==> src/rtl/led_seq_ctrl.sv <==
// led_seq_ctrl: sequences an 8-bit LED pattern from the 50 MHz board clock.
//
// A free-running prescaler (modulus DIV) produces a 50% duty square wave
// (CLK_200KHz) and a one-cycle step pulse (Tick). A three-state FSM
// (IDLE/RUN/PAUSE) driven by Start/Stop advances the LED pattern once per
// Tick while running, using one of four modes latched at load time.
//
// Ports:
//   CLK_50MHz   in   1  system clock, rising edge
//   Res         in   1  asynchronous active-high reset
//   Start       in   1  IDLE->RUN (load) / PAUSE->RUN (resume)
//   Stop        in   1  RUN->PAUSE / PAUSE->IDLE (clears LED); wins over Start
//   Mode        in   2  00 up, 01 down, 10 rotate left, 11 ping-pong
//   LED         out  8  pattern register
//   CLK_200KHz  out  1  prescaler square wave, low first half of the period
//   Tick        out  1  one-cycle pulse while cnt == DIV-1
//   Busy        out  1  high in RUN or PAUSE
//
// DIV must be even and at least 4.
module led_seq_ctrl #(
  parameter int DIV = 250
) (
  input  logic       CLK_50MHz,
  input  logic       Res,
  input  logic       Start,
  input  logic       Stop,
  input  logic [1:0] Mode,
  output logic [7:0] LED,
  output logic       CLK_200KHz,
  output logic       Tick,
  output logic       Busy
);

  localparam int CW = (DIV > 2) ? $clog2(DIV) : 2;
  localparam logic [CW-1:0] CNT_ZERO = {CW{1'b0}};
  localparam logic [CW-1:0] CNT_ONE  = CW'(1);
  localparam logic [CW-1:0] CNT_LAST = CW'(DIV - 1);
  localparam logic [CW-1:0] CNT_HALF = CW'(DIV / 2);

  localparam logic DIR_LEFT  = 1'b0;
  localparam logic DIR_RIGHT = 1'b1;

  typedef enum logic [1:0] {
    ST_IDLE  = 2'b00,
    ST_RUN   = 2'b01,
    ST_PAUSE = 2'b10
  } state_t;

  logic [CW-1:0] cnt_q, cnt_d;
  logic          tick_q, tick_d;
  logic          sq_q, sq_d;
  state_t        state_q, state_d;
  logic [7:0]    led_q, led_d;
  logic [1:0]    mode_q, mode_d;
  logic          dir_q, dir_d;
  logic          busy_q, busy_d;
  logic [8:0]    step_s;

  // One step of the pattern; returns {next_dir, next_led}.
  function automatic logic [8:0] pattern_step(input logic [1:0] mode,
                                              input logic [7:0] led,
                                              input logic       dir);
    logic [8:0] r;
    r = {dir, led};
    case (mode)
      2'b00:   r = {dir, led + 8'h01};
      2'b01:   r = {dir, led - 8'h01};
      2'b10:   r = {dir, led[6:0], led[7]};
      2'b11: begin
        // Bounce at the ends without repeating the end value.
        if (dir == DIR_LEFT) begin
          if (led == 8'h80) begin
            r = {DIR_RIGHT, 8'h40};
          end else begin
            r = {DIR_LEFT, led[6:0], 1'b0};
          end
        end else begin
          if (led == 8'h01) begin
            r = {DIR_LEFT, 8'h02};
          end else begin
            r = {DIR_RIGHT, 1'b0, led[7:1]};
          end
        end
      end
      default: r = {dir, led};
    endcase
    return r;
  endfunction

  // Load value for a fresh start in the given mode.
  function automatic logic [7:0] pattern_load(input logic [1:0] mode);
    logic [7:0] v;
    case (mode)
      2'b00:   v = 8'h00;
      2'b01:   v = 8'hFF;
      2'b10:   v = 8'h01;
      2'b11:   v = 8'h01;
      default: v = 8'h00;
    endcase
    return v;
  endfunction

  // Prescaler next state; Tick and the square wave are registered from the
  // next count so they line up exactly with the cnt register.
  always_comb begin
    cnt_d  = CNT_ZERO;
    if (cnt_q == CNT_LAST) begin
      cnt_d = CNT_ZERO;
    end else begin
      cnt_d = cnt_q + CNT_ONE;
    end
    tick_d = (cnt_d == CNT_LAST);
    sq_d   = (cnt_d >= CNT_HALF);
  end

  assign step_s = pattern_step(mode_q, led_q, dir_q);

  // FSM next state and pattern datapath.
  always_comb begin
    state_d = state_q;
    led_d   = led_q;
    mode_d  = mode_q;
    dir_d   = dir_q;
    case (state_q)
      ST_IDLE: begin
        if (Stop) begin
          state_d = ST_IDLE;
        end else if (Start) begin
          state_d = ST_RUN;
          mode_d  = Mode;
          dir_d   = DIR_LEFT;
          led_d   = pattern_load(Mode);
        end else begin
          state_d = ST_IDLE;
        end
      end
      ST_RUN: begin
        if (Stop) begin
          state_d = ST_PAUSE;
        end else if (tick_q) begin
          {dir_d, led_d} = step_s;
        end else begin
          state_d = ST_RUN;
        end
      end
      ST_PAUSE: begin
        if (Stop) begin
          state_d = ST_IDLE;
          led_d   = 8'h00;
        end else if (Start) begin
          state_d = ST_RUN;
        end else begin
          state_d = ST_PAUSE;
        end
      end
      default: begin
        state_d = ST_IDLE;
        led_d   = 8'h00;
        mode_d  = 2'b00;
        dir_d   = DIR_LEFT;
      end
    endcase
    busy_d = (state_d != ST_IDLE);
  end

  // State registers with asynchronous reset.
  always_ff @(posedge CLK_50MHz or posedge Res) begin
    if (Res) begin
      cnt_q   <= CNT_ZERO;
      tick_q  <= 1'b0;
      sq_q    <= 1'b0;
      state_q <= ST_IDLE;
      led_q   <= 8'h00;
      mode_q  <= 2'b00;
      dir_q   <= DIR_LEFT;
      busy_q  <= 1'b0;
    end else begin
      cnt_q   <= cnt_d;
      tick_q  <= tick_d;
      sq_q    <= sq_d;
      state_q <= state_d;
      led_q   <= led_d;
      mode_q  <= mode_d;
      dir_q   <= dir_d;
      busy_q  <= busy_d;
    end
  end

  assign LED        = led_q;
  assign CLK_200KHz = sq_q;
  assign Tick       = tick_q;
  assign Busy       = busy_q;

endmodule

==> config.mk <==
export PLATFORM = ihp-sg13g2
export DESIGN_NAME = led_seq_ctrl
export DESIGN_NICKNAME = d
export VERILOG_FILES = /design/src/rtl/led_seq_ctrl.sv
export SDC_FILE = /design/constraint.sdc
export NUM_CORES = 1
export LEC_CHECK = 0
export ABC_CLOCK_PERIOD_IN_PS = 930
export BUFFER_PORTS_ARGS = -buffer_cell sg13g2_buf_2
export CAP_MARGIN = 40
export CORE_ASPECT_RATIO = 1.75
export CORE_UTILIZATION = 40
export CTS_CLUSTER_SIZE = 6
export DETAILED_ROUTE_END_ITERATION = 10
export SKIP_CTS_REPAIR_TIMING = 1
export SLEW_MARGIN = 20
export SYNTH_ARGS = -nofsm -noshare
export SYNTH_HDL_FRONTEND = slang
export SYNTH_SLANG_ARGS = --single-unit
==> constraint.sdc <==
create_clock -name CLK_50MHz -period 0.93 [get_ports CLK_50MHz]
set_input_delay 0.186 -clock CLK_50MHz [delete_from_list [all_inputs] [get_ports CLK_50MHz]]
set_output_delay 0.186 -clock CLK_50MHz [all_outputs]
set_load 0.01 [all_outputs]
==> results of run 1 <==
final cells by class:
cell class / instances / area share
multi-input combinational: 160 / 0.433
sequential: 24 / 0.303
timing repair buffer: 100 / 0.224
clock buffer: 8 / 0.0240
inverter: 11 / 0.0152
worst reg2reg max path: cells and delay by family (launching register included):
kind / cells / stage delay [ns]
AOI/OAI and AO/OA: 3 / 0.25
buffers and inverters: 1 / 0.10
DFF: 1 / 0.21
and+or+nand+nor: 2 / 0.33
metrics by stage:
step	cell area, sq um	cells	total power [mW]	setup WS, ns
2_1_floorplan	3070	206	2.39	0.00182
5_1_grt	3930	303	3.59	-0.170
6_report	3930	303	3.41	-0.0811
3_5_place_dp	3580	280	2.80	-0.0918
3_3_place_gp	3580	280	2.79	-0.0880
4_1_cts	3670	288	3.27	-0.113
cell usage after synthesis (2+ instances only):
cell      instances
nor2b_1          10
and2_1            5
a22oi_1          10
buf_2             3
and4_1            4
and3_1            3
nor2b_2           2
or2_1             6
nor2_1           17
nor3_1            4
dfrbpq_1         24
o21ai_1          22
nor4_1            4
a21o_1            6
nor2_2            3
nand2b_1          6
inv_1            11
nand3_1           8
xor2_1            3
a21oi_1          13
nand3b_1          4
nand2_1           7
xnor2_1           3
buf_8             5
nand4_1           4
mux2_1            4
a221oi_1          5
nand2_2           2
nor3_2            2
buf_1             2
cells by family (layout without fill, tap and decap cells):
family,after synthesis,in the layout,synth area share
AND/OR/NAND/NOR,94,94,0.301
AO/OA/AOI/OAI,56,56,0.187
flip-flops,24,24,0.383
buffers and inverters,22,119,0.0763
XOR/XNOR,6,6,0.0284
multiplexers,4,4,0.0237
metal layers:
layer,up-vias,part of all wire,global-route usage
Metal5,-,0.0057,0
Metal4,4,0.11,0.00369
Metal3,115,0.31,0.0655
Metal2,805,0.57,0.208
Metal1,949,-,-
power breakdown:
part	internal [mW]	switching [mW]
combinational	0.578	0.651
clock	0.235	0.239
sequential	1.59	0.112
flip-flops by register name (all words and copies together) (netlist names):
name and cells:
LED 8, cnt_q 8, mode_q 2, state_q 2, Busy 1, CLK_200KHz 1, Tick 1, dir_q 1
how the worst min path moves through the flow:
stage                            start                    to  slack [ns]  cells past startpoint
floorplan                         Stop  state_q[0]$_DFF_PP0_        0.25                      1
global placement    cnt_q[7]$_DFF_PP0_  CLK_200KHz$_DFF_PP0_        0.33                      2
detailed placement  cnt_q[7]$_DFF_PP0_  CLK_200KHz$_DFF_PP0_        0.33                      2
CTS                               Stop  state_q[0]$_DFF_PP0_        0.26                      3
global route                      Stop  state_q[0]$_DFF_PP0_        0.28                      3
finish                            Stop  state_q[0]$_DFF_PP0_        0.27                      3
==> results.cfg, run 1 <==
[die]
dieArea_sq_mm = 0.0153
io_pins = 17
fp.dieW_microns = 101
initial_core_util = 0.411
num_rows = 30
die_h_microns = 151
coreArea_sq_mm = 0.00746
well_tap_count = 0

[worst_setup_path]
crit_arrival_ns = 1.08
r2r_slack_ns = -0.08
crit_chain = nor2b_2 > nand2_2 > buf_1 > a221oi_1 > o21ai_1 > o21ai_1
r2r_end = LED[5]$_DFFE_PP0P_
crit_path_end_kind = register
r2r-start = state_q[0]$_DFF_PP0_
worstSetupStartpointType = register
cpMostUsedCell = o21ai_1
slowest_delay_ns = 0.21
crit_buf_inv = 1
reg2regPathDepth = 6
worst-path-stages = 6
critical_path_class = reg2reg
crit_start = state_q[0]$_DFF_PP0_
cpLargestDelayFamily = simple AND/OR/NAND/NOR gates
cp_max_fo = 6
slowest_stage = dfrbpq_2
required_ns = 1.00
crit_path_end = LED[5]$_DFFE_PP0P_

[logic_synthesis]
avgSynthCellArea_sq_um = 14.9
synth.area.top_cells = dfrbpq_1 (38%), o21ai_1 (6.5%), nor2_1 (4.0%)
synth_nets = 212
yosysWarnings = 1
synth.cell_area_sq_mm = 0.00307
seq_area_frac_synth = 0.383
synthFlopType = dfrbpq_1
synth_cell_types = 34
synth_area_leader_cell = dfrbpq_1
post_synth_inst_count = 206
synth-seq-cells = 24
synth.top_cell.area_share = 0.383

[timing]
rsz0062_at_grt = yes
setup-violations-final = 15
fin_skew_ns = 0.00555
whs_ns = 0.269
tightest_slew_ns = 0.212
drv_fanout = 0
relSlewSlack = 0.915
clock.fmax_mhz = 989
tns_ns = -0.582
finalCritPeriodShare = 1.09
hold_viol_final = 0
slew_viol_final = 0
setup_slack_ns = -0.0811
min_period_ns = 1.01

[route]
metal2_length_microns = 4010
via_count = 1873
drc_errors = 0
wl_metal4_microns = 735
drtAntennaViolNets = 0
drt-initial-drc-count = 184
via_per_inst = 6.18
wirelength_microns = 6980
dr.pass1.iters = 4
wl_per_cell_microns = 23.0
route.metal3.wl_microns = 2200

[power]
p_leak_nw = 234
vdd_ir_drop_max_uv = 6150
cellPowerDensity_mw_per_mm2 = 867

[global_route]
grt_pass1_vias = 1636
grt_max_degree = 9
antenna_found_initial = 0
overflow = 0
grt_pass1_wl_microns = 10500
grt_use_total = 0.0630

[placed_design]
port_buffers = 16
place_hpwl_microns = 5370
place_congestion = 0.466

[cells_and_area]
fin_util = 0.527
final_cell_mix = buf_1 (63), buf_2 (33), o21ai_1 (22), dfrbpq_1 (15), a21oi_1 (13)
layout.nets = 308
fillers = 467
multi_input_area_sq_mm = 0.00170
syn2layout_area_growth_pct = 28.1
drive_above_1_share = 0.251
antenna_cells = 0
final_common_cell = buf_1
seqCellArea_sq_mm = 0.00119

[run_status]
failed_checks = setup timing
status = finished with violations

[run]
maxCapViolations = 0

[cts]
clkSlewWorstSetupHoldPaths_ns = 0.05
clockRootBuffer = buf_4
cts_tree = done
h-tree-depth = 2
clockBufferDepth = 2
cts_buffers = 5
cts_sinks = 24
insertion_delay_ns = 0.20

[min_path]
hold_class = in2reg
Note: power is estimated with default switching activity, not from simulation.
==> inputs of run 2 (changes only) <==
--- a/config.mk
+++ b/config.mk
@@ -5,7 +5,7 @@
 export SDC_FILE = /design/constraint.sdc
 export NUM_CORES = 1
 export LEC_CHECK = 0
-export ABC_CLOCK_PERIOD_IN_PS = 930
+export ABC_CLOCK_PERIOD_IN_PS = 1100
 export BUFFER_PORTS_ARGS = -buffer_cell sg13g2_buf_2
 export CAP_MARGIN = 40
 export CORE_ASPECT_RATIO = 1.75
==> constraint.sdc (replaced) <==
create_clock -name CLK_50MHz -period 1.1 [get_ports CLK_50MHz]
set_input_delay 0.22 -clock CLK_50MHz [delete_from_list [all_inputs] [get_ports CLK_50MHz]]
set_output_delay 0.22 -clock CLK_50MHz [all_outputs]
set_load 0.01 [all_outputs]
==> results.cfg, run 2 (synthesis results as in run 1) <==
[timing]
slew_viol_final = 0
drv_fanout = 0
hold_viol_final = 0
setup_slack_ns = 0.0731
tns_ns = 0
clock.fmax_mhz = 974
tightest_slew_ns = 0.203
rsz0062_at_grt = yes
setup-violations-final = 0
min_period_ns = 1.03
whs_ns = 0.215
relSlewSlack = 0.919
finalCritPeriodShare = 0.934
fin_skew_ns = 0.00588

[power]
cellPowerDensity_mw_per_mm2 = 769
power.share.clock = 0.136
power.total_mw = 2.64
combPwrFrac = 0.317
p_leak_nw = 261
power.switching_mw = 0.767
vdd_ir_drop_max_uv = 7520
swShare = 0.291
p_seq_frac = 0.548
power.internal_mw = 1.87

[cts]
clkSlewWorstSetupHoldPaths_ns = 0.05
cts_buffers = 5
h-tree-depth = 2
insertion_delay_ns = 0.19
cts_sinks = 24
clockBufferDepth = 2
cts_tree = done
clockRootBuffer = buf_4

[route]
via_count = 1652
drc_errors = 0
drt-initial-drc-count = 145
via_per_inst = 6.50
dr.pass1.iters = 5
wirelength_microns = 6320
drtAntennaViolNets = 0
wl_per_cell_microns = 24.9

[global_route]
grt_max_degree = 9
antenna_found_initial = 0
grt_pass1_wl_microns = 9970
overflow = 0
grt_pass1_vias = 1512
grt_use_total = 0.0608

[placed_design]
placedCellCount = 246
place_congestion = 0.468
place_area_sq_mm = 0.00330
port_buffers = 16
place_hpwl_microns = 4990
dp_slack_ns = 0.0415

[worst_setup_path]
critical_path_class = reg2reg
crit_chain = nand2b_1 > a22oi_1 > nand2b_2 > buf_1 > nor4_1 > a21o_1
cp_max_fo = 7
slowest_stage = dfrbpq_2
crit_arrival_ns = 1.11
required_ns = 1.18
crit_path_end_kind = register
slowest_delay_ns = 0.22
worstSetupStartpointType = register

[die]
initial_core_util = 0.411
coreArea_sq_mm = 0.00746
dieArea_sq_mm = 0.0153
num_rows = 30
die_h_microns = 151
well_tap_count = 0
fp.dieW_microns = 101
io_pins = 17

[cells_and_area]
final_cells = 254
final_area_sq_mm = 0.00343
fin_util = 0.459
final_cell_mix = buf_1 (32), o21ai_1 (22), buf_2 (21), dfrbpq_1 (20), nor2_1 (17)
syn2layout_area_growth_pct = 11.7
fillers = 478
drive_above_1_share = 0.181
antenna_cells = 0
final_common_cell = buf_1
layout.nets = 262

[min_path]
hold_class = in2reg

[run_status]
status = finished clean

[run]
maxCapViolations = 0
run 2: cell count changes in the layout (fill, tap and decap cells not counted), moves of 7 or more:
cell	previous run	this run
buf_1	63	32
buf_2	33	21
nor2_2	10	3
nor2_1	10	17
run 2: worst paths after layout:
path / startpoint / to / slack [ns] / cells after the start
min: Stop / state_q[0]$_DFF_PP0_ / 0.21 / 2
min reg2reg: state_q[1]$_DFF_PP0_ / mode_q[0]$_DFFE_PP0P_ / 0.33 / 1
max reg2reg: state_q[1]$_DFF_PP0_ / LED[0]$_DFFE_PP0P_ / 0.07 / 6
max: state_q[1]$_DFF_PP0_ / LED[0]$_DFFE_PP0P_ / 0.07 / 6
max in group asynchronous: Res / state_q[0]$_DFF_PP0_ / 0.48 / 3
min in group asynchronous: Res / state_q[1]$_DFF_PP0_ / 0.36 / 2
run 2: area by class of cell:
class	instances	area, sq um	area share
Timing Repair Buffer	54	437	0.128
Clock buffer	5	72.6	0.0212
Multi-Input combinational cell	160	1670	0.488
Inverter	11	59.9	0.0175
Sequential cell	24	1180	0.345
run 2: power by group through the flow:
stage | Clock, mW | Sequential, mW | Combinational, mW
finish | 0.358 | 1.44 | 0.834
global route | 0.403 | 1.46 | 0.929
CTS | 0.373 | 1.44 | 0.811
detailed placement | 0 | 1.45 | 0.807
global placement | 0 | 1.44 | 0.809
floorplan | 0 | 1.44 | 0.575
run 2: worst max-delay path: cells and delay by family (launching register included):
kind / cells / cell delay (ns)
AOI/OAI and AO/OA: 2 / 0.23
buffers and inverters: 1 / 0.10
DFF: 1 / 0.22
and+or+nand+nor: 3 / 0.37
run 2: routing by layer:
metal / vias up / global-route usage / routed length [microns]
Metal5: - / 0 / 0
Metal3: 56 / 0.0688 / 2220
Metal1: 852 / - / -
Metal4: 0 / 0.00268 / 453
Metal2: 744 / 0.193 / 3650
